`src/rtl/sync_tff_downcounter_pkg.sv`:
```
// Shared definitions for the T-flip-flop down counter: state encoding and width bounds.
package sync_tff_downcounter_pkg;

  localparam int unsigned WIDTH_MIN = 2;
  localparam int unsigned WIDTH_MAX = 16;

  localparam logic [1:0] ST_IDLE = 2'd0;
  localparam logic [1:0] ST_RUN  = 2'd1;
  localparam logic [1:0] ST_DONE = 2'd2;

  typedef enum logic [1:0] {
    StIdle = ST_IDLE,
    StRun  = ST_RUN,
    StDone = ST_DONE
  } state_e;

endpackage

```
`src/rtl/sync_tff_downcounter_tff_cell.sv`:
```
// Single T flip-flop with asynchronous active-low reset to 0.
module tff_cell (
  input  logic clk,
  input  logic reset,
  input  logic t,
  output logic q
);

  always_ff @(posedge clk or negedge reset) begin
    if (!reset) begin
      q <= 1'b0;
    end else if (t) begin
      q <= ~q;
    end
  end

endmodule

```
`src/rtl/sync_tff_downcounter.sv`:
```
// Down counter built from T flip-flops, with parallel load, one-shot/periodic
// auto-reload and a registered terminal-count pulse.
module sync_tff_downcounter
  import sync_tff_downcounter_pkg::*;
#(
  parameter int unsigned WIDTH = 4
) (
  input  logic             clk,
  input  logic             reset,
  input  logic             en,
  input  logic             load,
  input  logic [WIDTH-1:0] load_val,
  input  logic             mode,
  input  logic             start,
  output logic [WIDTH-1:0] q,
  output logic             tc,
  output logic             busy,
  output logic             done
);

  state_e           r_state;
  logic             r_mode;
  logic [WIDTH-1:0] r_reload;
  logic             r_tc;

  logic [WIDTH-1:0] w_q;
  logic [WIDTH-1:0] w_dec_t;
  logic [WIDTH-1:0] w_t;
  logic             w_q_zero;
  logic             w_q_one;

  assign w_q_zero = (w_q == '0);
  assign w_q_one  = (w_q == WIDTH'(1));

  // Decrement toggle chain: bit i toggles when all lower bits are 0.
  assign w_dec_t[0] = 1'b1;
  for (genvar i = 1; i < WIDTH; i++) begin : g_chain
    assign w_dec_t[i] = w_dec_t[i-1] & ~w_q[i-1];
  end

  // Loads drive t as q ^ target so the cells land on the target value.
  always_comb begin
    w_t = '0;
    if (load) begin
      w_t = w_q ^ load_val;
    end else begin
      unique case (r_state)
        StRun: begin
          if (en) begin
            if (w_q_zero) w_t = w_q ^ r_reload;
            else          w_t = w_dec_t;
          end
        end
        StDone: begin
          if (start) w_t = w_q ^ r_reload;
        end
        default: w_t = '0;
      endcase
    end
  end

  for (genvar i = 0; i < WIDTH; i++) begin : g_cell
    tff_cell u_cell (
      .clk   (clk),
      .reset (reset),
      .t     (w_t[i]),
      .q     (w_q[i])
    );
  end

  always_ff @(posedge clk or negedge reset) begin
    if (!reset) begin
      r_state  <= StIdle;
      r_mode   <= 1'b0;
      r_reload <= '0;
      r_tc     <= 1'b0;
    end else begin
      r_tc <= 1'b0;
      if (load) begin
        r_reload <= load_val;
        r_state  <= StIdle;
      end else begin
        unique case (r_state)
          StIdle: begin
            if (start) begin
              r_mode <= mode;
              if (w_q_zero) begin
                r_state <= StDone;
                r_tc    <= 1'b1;
              end else begin
                r_state <= StRun;
              end
            end
          end
          StRun: begin
            if (en) begin
              if (w_q_one) begin
                r_tc <= 1'b1;
                if (!r_mode) r_state <= StDone;
              end else if (w_q_zero) begin
                r_tc <= (r_reload == '0);
              end
            end
          end
          StDone: begin
            if (start) begin
              r_mode <= mode;
              if (r_reload != '0) r_state <= StRun;
              else                r_tc    <= 1'b1;
            end
          end
          default: r_state <= StIdle;
        endcase
      end
    end
  end

  assign q    = w_q;
  assign tc   = r_tc;
  assign busy = (r_state == StRun);
  assign done = (r_state == StDone);

endmodule
```
`config.mk`:
```
export PLATFORM = ihp-sg13g2
export DESIGN_NAME = sync_tff_downcounter
export DESIGN_NICKNAME = d
export VERILOG_FILES = /design/src/rtl/sync_tff_downcounter_pkg.sv /design/src/rtl/sync_tff_downcounter_tff_cell.sv /design/src/rtl/sync_tff_downcounter.sv
export SDC_FILE = /design/constraint.sdc
export NUM_CORES = 1
export LEC_CHECK = 0
export BUFFER_PORTS_ARGS = -buffer_cell sg13g2_buf_2
export CORE_AREA = 22 22 85 88
export CTS_CLUSTER_SIZE = 6
export DETAILED_ROUTE_END_ITERATION = 10
export DIE_AREA = 0 0 107 110
export PLACE_DENSITY = 0.56
export SLEW_MARGIN = 40
export SYNTH_ARGS = -nofsm -noshare
export SYNTH_HDL_FRONTEND = slang
export SYNTH_SLANG_ARGS = --single-unit
```
`constraint.sdc`:
```
create_clock -name clk -period 1 [get_ports clk]
set_input_delay 0.05 -clock clk [delete_from_list [all_inputs] [get_ports clk]]
set_output_delay 0.05 -clock clk [all_outputs]
set_load 0.01 [all_outputs]
```
==> impl_results.md, run 1 <==
- TNS Setup: 0 ns
- Die area: 11770 sq um
- Min-Delay Path Class: input port to register
- Setup CP Type: register to register
- Vias in the first global route: between 700 and 800
- Relative slew slack: 0.9166
- Crit Reg-Reg Startpoint: g_cell[1].u_cell.q
- Internal power: slightly below 0.9 mW
- Endpoints failing hold: 0
- Max cap viols: 0
- Initial Util: 0.3404
- Clk Latency, worst-skew pair: 0.16 ns
- Net Count, Synth: 100
- Hold path cells: 2
- Post-synthesis instance total: 90
- NetSw: 0.2438 mW
- Clock slew at reported path FFs: around 0.060 ns
- CP Capture Point: g_cell[1].u_cell.q
- # nets final: 125
- Htree depth: 1
- Cell area after synthesis: approximately 1400 sq um
- Iter 0 DRT Violations: 56
- Fill cell count: 257
- Fin util: 0.3943
- Startpoint types: register
- CP endpoint kind: register
- Wirelength per Cell: 24.35 um
- Yosys warning count: 1
- Row cnt: 17
- Crit path required time: 1.04 ns
- Pins Over Slew Limit: 0
- Die height: 110 um
- Proportion of layout cells with a drive suffix above 1: 0.2478
- Post-synthesis sequential area ratio: 0.4275
- R2r setup slk: 0.1 ns
- Worst VDD drop: approximately 8000 uV
- Most common cell after layout, fill and taps aside: buf_2
- Remaining routing DRC violations: 0
- Static Leak: approximately 160 nW
- Setup violations, final: 0
- Pwr dens: 702.4 nW/um^2
- Initial antenna violation count: 0
- Clk pwr share: 0.132
- CTS tree: built
- Routed WL: 2752 um
- Placer Congestion: 0.4833
- Clk sink count: 12
- CTS Buffer Depth: 2
- Clock root cell: buf_2
- Worst r2r path cells: 5
- First-pass detailed-route iteration total: 4
- TritonCTS buffer count: 3
- Min cycle time layout: around 0.9 ns
- Pin count of the biggest net entering global routing: 9
- Worst-path maximum fanout: 5
- Worst-Margin Slew: between 0.2 and 0.25 ns
- PortBufs: 16
- GRT overflow: 0
- Post-Layout Cell Count: 113
- Share of total power in combinational logic: 0.210
- Fin crit share: 0.9039
- Vias: 690
- Final Skew: 0.0009788 ns
- R2r endpoint: g_cell[1].u_cell.q
- Mean Syn Cell Area: 15.28 sq um
- Switch share: 0.2179
- Area growth syn-to-layout: 15.83%
- DIE WIDTH: 107 um
- Seq pwr share: 0.658
- Overall power: 1.119 mW
- Core footprint: between 4000 and 5000 sq um
- Final HPWL DP: roughly 2200 um
- Tap Count: 0
- Antenna cells: 0
- Global-route wire length before repair: 4471 um
- Flop and latch count out of synthesis: 12
- Vias per inst: 6.106
- RSZ-0062 raised after global routing: false
- Most frequent cells in the layout: buf_2, dfrbpq_1, buf_1, a21oi_1, nor2_1
- Num ports: 17
- GR Util All Layers: 0.03522
- CP arrival: between 0.9 and 1 ns
- Routed Antenna Nets: 0
- Fmax achieved: roughly 1100 MHz
- Worst setup path startpoint: g_cell[1].u_cell.q
- Cells after DPL: around 110
- Max-fanout violation count: 0
- Count of cell types in the netlist: 25
- Outcome: complete, no violations
-- flip-flops by register name (all words and copies together) (netlist names) --
name / cells
r_reload: 4
r_state: 2
r_mode: 1
tc: 1
g_cell.u_cell.q: 4
-- logic make-up after synthesis --
kind of cell,count (synthesis),share of synthesized area
simple gates,35,0.2441
compound gates,22,0.1648
buf+inv,15,0.08444
mux,6,0.07916
flops,12,0.4275
-- worst min-delay path by stage --
stage	start	end	slack, ns
after CTS	load	r_state[0]	0.05
final	load	r_state[0]	0.05
after global routing	load_val[3]	g_cell[3].u_cell.q	0.05
after global placement	load_val[3]	g_cell[3].u_cell.q	0.23
after detailed placement	load	r_state[0]	0.23
after floorplan	reset	g_cell[0].u_cell.q	0.15
-- power groups by stage --
stage / Sequential, mW / Combinational (mW) / Clock (mW)
global route: 0.740 / 0.263 / 0.173
CTS: 0.733 / 0.229 / 0.157
detailed placement: 0.744 / 0.227 / 0
floorplan: 0.742 / 0.153 / 0
finish: 0.737 / 0.235 / 0.147
global placement: 0.743 / 0.227 / 0
-- synth_stat cells --
master	count	area share
dfrbpq_1	12	0.43
a21oi_1	9	0.059
nor2_1	8	0.042
inv_1	7	0.028
nand2b_1	7	0.046
mux2_1	6	0.079
buf_1	5	0.026
o21ai_1	5	0.033
a22oi_1	4	0.032
nor3_1	4	0.026
a221oi_1	3	0.032
nor2b_1	3	0.020
buf_2	2	0.013
nand2_1	2	0.011
nand3b_1	2	0.018
nor4_1	2	0.016
a21o_1	1	0.0092
and2_1	1	0.0066
buf_8	1	0.017
nand2b_2	1	0.011
nand3_1	1	0.0066
nand4_1	1	0.0079
nor2_2	1	0.0079
nor4_2	1	0.016
or3_1	1	0.0092
-- cell type report --
type	count	area, sq um	area share
Clock buffer	3	27.22	0.01708
Timing Repair Buffer	28	241.3	0.1515
Inverter	7	38.10	0.02392
Multi-Input combinational cell	63	698.5	0.4385
Sequential cell	12	587.9	0.3690
-- timing repair --
item,in CTS,in global routing
resized for setup,0,4
setup buffers,0,1
hold buffers,0,0
setup endpoints to repair,0,1
-- critical path: stages, from the launching register on --
cell and delay, ns:
dfrbpq_1 0.23, or3_2 0.23, buf_4 0.10, a21oi_1 0.06
nor2b_1 0.11, a221oi_1 0.05
-- stage by stage --
step | setup WS (ns) | hold WS [ns] | cell area [sq um]
final | 0.09615 | 0.05381 | 1593
after global routing | 0.002388 | 0.05014 | 1593
after CTS | 0.03758 | 0.05238 | 1551
after detailed placement | 0.06249 | 0.2339 | 1524
after global placement | 0.05257 | 0.2339 | 1524
after floorplan | 0.1691 | 0.1470 | 1375
-- per-layer routing --
metal | routed length, um | track usage | vias to the layer above
Metal4 | 45 | 0 | 0
Metal5 | 0 | 0 | -
Metal3 | 1246 | 0.05541 | 10
Metal1 | - | - | 369
Metal2 | 1460 | 0.08905 | 311
No activity file was read; power rests on OpenSTA's default activity.
==> run 2: changes to the inputs <==
--- a/config.mk
+++ b/config.mk
@@ -7,10 +7,12 @@
 export LEC_CHECK = 0
 export BUFFER_PORTS_ARGS = -buffer_cell sg13g2_buf_2
 export CORE_AREA = 22 22 85 88
+export CTS_BUF_LIST = sg13g2_buf_2 sg13g2_buf_4 sg13g2_buf_8
 export CTS_CLUSTER_SIZE = 6
 export DETAILED_ROUTE_END_ITERATION = 10
 export DIE_AREA = 0 0 107 110
 export PLACE_DENSITY = 0.56
+export REMOVE_ABC_BUFFERS = 1
 export SLEW_MARGIN = 40
 export SYNTH_ARGS = -nofsm -noshare
 export SYNTH_HDL_FRONTEND = slang
==> impl_results.md, run 2 (synthesized netlist as in run 1, its figures left out) <==
- Clock slew at reported path FFs: about 0.07 ns
- GR Util All Layers: 0.03208
- Final Instance Area: ~1500 sq um
- Endpoints failing hold: 0
- Initial Util: 0.3404
- Pins Over Slew Limit: 0
- TNS Setup: 0 ns
- Min cycle time layout: ~0.94 ns
- CTS Buffer Depth: 2
- CP arrival: 0.98 ns
- First-pass detailed-route iteration total: 4
- Clk Latency, worst-skew pair: 0.17 ns
- Final HPWL DP: 2185 um
- Placer Congestion: roughly 0.47
- TritonCTS buffer count: 3
- Overall power: 1.114 mW
- Relative slew slack: 0.9237
- Vias per inst: 6.036
- Top Metal Used: Metal4
- Max-fanout violation count: 0
- Placed cell area: 1519 sq um
- Routed WL: 2683 um
- Worst setup path startpoint: g_cell[2].u_cell.q
- Proportion of layout cells with a drive suffix above 1: 0.2252
- Final Skew: about 0.0027 ns
- Setup violations, final: 0
- CTS tree: built
- Pwr dens: 719.6 nW/um^2
- Initial antenna violation count: 0
- RSZ-0062 raised after global routing: false
- Fill cell count: 280
- Metal2 WL: roughly 1400 um
- Crit Reg-Reg Startpoint: g_cell[2].u_cell.q
- # nets final: around 120
- Fin crit share: 0.9369
- Area growth syn-to-layout: 12.53%
- Post-Layout Cell Count: 111
- Top flop regs: g_cell.u_cell.q (4), r_reload (4), r_state (2)
- Wirelength per Cell: 24.17 um
- Htree depth: 1
- Worst r2r path cells: 4
- Worst-path maximum fanout: 5
- Outcome: complete, no violations
- Worst VDD drop: 6492 uV
- GRT overflow: 0
- Clk sink count: 12
- Metal4 WL: roughly 30 um
- Static Leak: 158.4 nW
- Metal3 wire len: roughly 1200 um
- Tap Count: 0
- Iter 0 DRT Violations: 69
- Remaining routing DRC violations: 0
- Clock root cell: buf_2
- Startpoint types: register
- Post-CTS setup buffer count: 0
- Min-Delay Path Class: input port to register
- Cells after DPL: approximately 110
- Most common cell after layout, fill and taps aside: buf_2
- Global-route wire length before repair: 4125 um
- HP Start: load_val[3]
- PortBufs: 16
- Row cnt: 17
- CP endpoint kind: register
- Fmax achieved: 1067 MHz
- Setup CP Type: register to register
- DIE WIDTH: 107 um
- Crit path required time: 1.04 ns
- Num ports: 17
- Hold path cells: 3
- Die height: 110 um
- Die area: 11770 sq um
- Pin count of the biggest net entering global routing: 9
- Vias: 670
- Most frequent cells in the layout: buf_2, dfrbpq_1, a21oi_1, nor2_1
- Routed Antenna Nets: 0
- Antenna cells: 0
- Vias in the first global route: 686
- Core footprint: 4041 sq um
- Max cap viols: 0
- Post-CTS Hold Fix Bufs: 0
- Worst-Margin Slew: about 0.19 ns
run 2: repair_timing:
item | 4_1_cts | 5_1_grt
setup endpoints to repair | 0 | 1
gates resized for setup | 0 | 1
endpoints found under the hold margin | 0 | 0
run 2: cell type report:
class,count,area (sq um),area share
clock buffers,3,27.22,0.01759
inverters,7,38.10,0.02462
repair buffers,26,223.2,0.1442
multi-input cells,63,671.3,0.4338
flip-flops and latches,12,587.9,0.3798
run 2: worst paths after layout:
kind,to,slack (ns)
max in group asynchronous,g_cell[3].u_cell.q,0.70
max reg2reg,r_state[1],0.06
min,g_cell[3].u_cell.q,0.06
min reg2reg,r_mode,0.34
min in group asynchronous,r_state[0],0.11
max,r_state[1],0.06
run 2: power breakdown:
part | total, mW | internal, mW | switching [mW]
registers | 0.731 | 0.702 | 0.0284
logic | 0.226 | 0.107 | 0.119
clock network | 0.157 | 0.0602 | 0.0965
run 2: worst max-delay path, cell delays in order (launching register included):
cell      delay (ns)
dfrbpq_1        0.23
or3_1           0.22
nor3_1          0.14
a221oi_1        0.10
nor3_1          0.12
run 2: layer usage:
layer,vias to the layer above,track usage
Metal5,-,0
Metal3,8,0.05064
Metal4,0,0
Metal2,297,0.08088
Metal1,365,-
run 2: stage by stage:
step	worst slack, ns	hold slack [ns]	util
3_5_place_dp	0.08430	0.2388	0.3758
4_1_cts	0.05784	0.05408	0.3826
3_3_place_gp	0.1299	0.2405	0.3758
5_1_grt	0.004648	0.05328	0.3830
6_report	0.06306	0.05789	0.3830
2_1_floorplan	0.1407	0.1027	-
==> run 3: changes to the inputs <==
==> constraint.sdc (replaced) <==
create_clock -name clk -period 1.1 [get_ports clk]
set_input_delay 0.055 -clock clk [delete_from_list [all_inputs] [get_ports clk]]
set_output_delay 0.055 -clock clk [all_outputs]
set_load 0.01 [all_outputs]
==> impl_results.md, run 3 (synthesized netlist as in run 1, its figures left out) <==
- TNS Setup: 0 ns
- CTS resizes: 0
- Die area: 11770 sq um
- CTS tree: built
- Top flop regs: g_cell.u_cell.q (4), r_reload (4), r_state (2)
- Initial Util: 0.3404
- Switch share: 0.2209
- Worst-Margin Slew: about 0.24 ns
- Share of total power in combinational logic: 0.191
- Outcome: complete, no violations
- GR Util All Layers: 0.03271
- Pins Over Slew Limit: 0
- HP Start: load_val[1]
- GRT overflow: 0
- Iter 0 DRT Violations: 64
- Die height: 110 um
- Fin crit share: 0.8630
- DIE WIDTH: 107 um
- Setup violations, final: 0
- Proportion of layout cells with a drive suffix above 1: 0.2018
- Placed cell area: 1501 sq um
- Clk pwr share: 0.143
- Relative slew slack: 0.9047
- Seq pwr share: 0.666
- Most frequent cells in the layout: buf_2, dfrbpq_1, a21oi_1, nor2_1, buf_1
- Pin count of the biggest net entering global routing: 9
- Overall power: 1.009 mW
- Crit Reg-Reg Startpoint: r_state[1]
- Routed Antenna Nets: 0
- Worst-path maximum fanout: 6
- Crit path required time: 1.14 ns
- Initial antenna violation count: 0
- Post-CTS setup buffer count: 0
- Post-CTS Hold Fix Bufs: 0
- Row cnt: 17
- Wirelength per Cell: around 24 um
- Routed WL: ~2600 um
- Worst r2r path cells: 4
- First-pass detailed-route iteration total: 4
- Clk Latency, worst-skew pair: between 0.15 and 0.2 ns
- Fill cell count: 269
- PortBufs: 16
- Pwr dens: between 600 and 700 nW/um^2
- Area growth syn-to-layout: 11.08%
- Final HPWL DP: 2130 um
- Worst setup path startpoint: r_state[1]
- CTS Buffer Depth: 2
- Footprint of the multi-input gates: 671.3 sq um
- TritonCTS buffer count: 3
- Antenna cells: 0
- Vias in the first global route: just over 700
- Hold path cells: 3
- Vias: around 680
- Placer Congestion: 0.4733
- Min cycle time layout: 0.9493 ns
- Min-Delay Path Class: input port to register
- Max-fanout violation count: 0
- Num ports: 17
- NetSw: between 0.2 and 0.25 mW
- Setup CP Type: register to register
- Htree depth: 1
- Core footprint: around 4000 sq um
- Clk sink count: 12
- Most common cell after layout, fill and taps aside: buf_2
- Vias per inst: around 6.3
- Min Hold Slack: approximately 0.065 ns
- Tap Count: 0
- Startpoint types: register
- CP endpoint kind: register
- Worst VDD drop: 6136 uV
- Reg area: 587.9 sq um
- CP arrival: 0.99 ns
- Static Leak: 161.9 nW
- Fin util: 0.3781
- Endpoints failing hold: 0
- RSZ-0062 raised after global routing: false
- # nets final: 121
- Internal power: between 0.7 and 0.8 mW
- Global-route wire length before repair: between 4000 and 5000 um
- Final Skew: 0.005393 ns
- Clock root cell: buf_2
- Final Instance Area: 1528 sq um
- Clock slew at reported path FFs: 0.07 ns
- Remaining routing DRC violations: 0
- Fmax achieved: 1053 MHz
- Max cap viols: 0
[run 3: power by group through the flow]
| stage | sequential, mW | clock, mW | combinational (mW) |
|---|---|---|---|
| 2_1_floorplan | 0.686 | 0 | 0.104 |
| 3_5_place_dp | 0.682 | 0 | 0.194 |
| 4_1_cts | 0.671 | 0.151 | 0.195 |
| 5_1_grt | 0.677 | 0.162 | 0.216 |
| 6_report | 0.672 | 0.144 | 0.193 |
| 3_3_place_gp | 0.681 | 0 | 0.195 |
[run 3: worst paths after layout]
kind                                           end  slack [ns]
worst max-delay path            g_cell[3].u_cell.q        0.15
worst min-delay path            g_cell[1].u_cell.q        0.07
worst max register to register  g_cell[3].u_cell.q        0.15
worst min register to register              r_mode        0.35
max in group asynchronous       g_cell[3].u_cell.q        0.71
min in group asynchronous               r_state[1]        0.11
[run 3: metal layers]
metal	vias up	routed length [um]	GRT usage	share of wire
Metal1	360	-	-	-
Metal2	316	1304	0.07230	0.49
Metal3	7	1325	0.05955	0.50
Metal4	0	12	0	0.0045
Metal5	-	0	0	0
[run 3: through the flow]
stage	std cells	setup slack (ns)
floorplan	82	0.2407
global placement	106	0.1828
detailed placement	106	0.1910
CTS	109	0.1608
global route	109	0.08545
finish	109	0.1507
[run 3: critical path, cell delays in order, from the launching register on]
cell,delay (ns)
dfrbpq_1,0.26
nand3b_1,0.25
mux2_1,0.20
nand2b_2,0.05
a22oi_1,0.07
[run 3: cell type report]
| class | count | area share |
|---|---|---|
| inverter | 7 | 0.02494 |
| timing repair buffer | 24 | 0.1330 |
| sequential | 12 | 0.3848 |
| clock buffer | 3 | 0.01781 |
| multi-input combinational | 63 | 0.4394 |
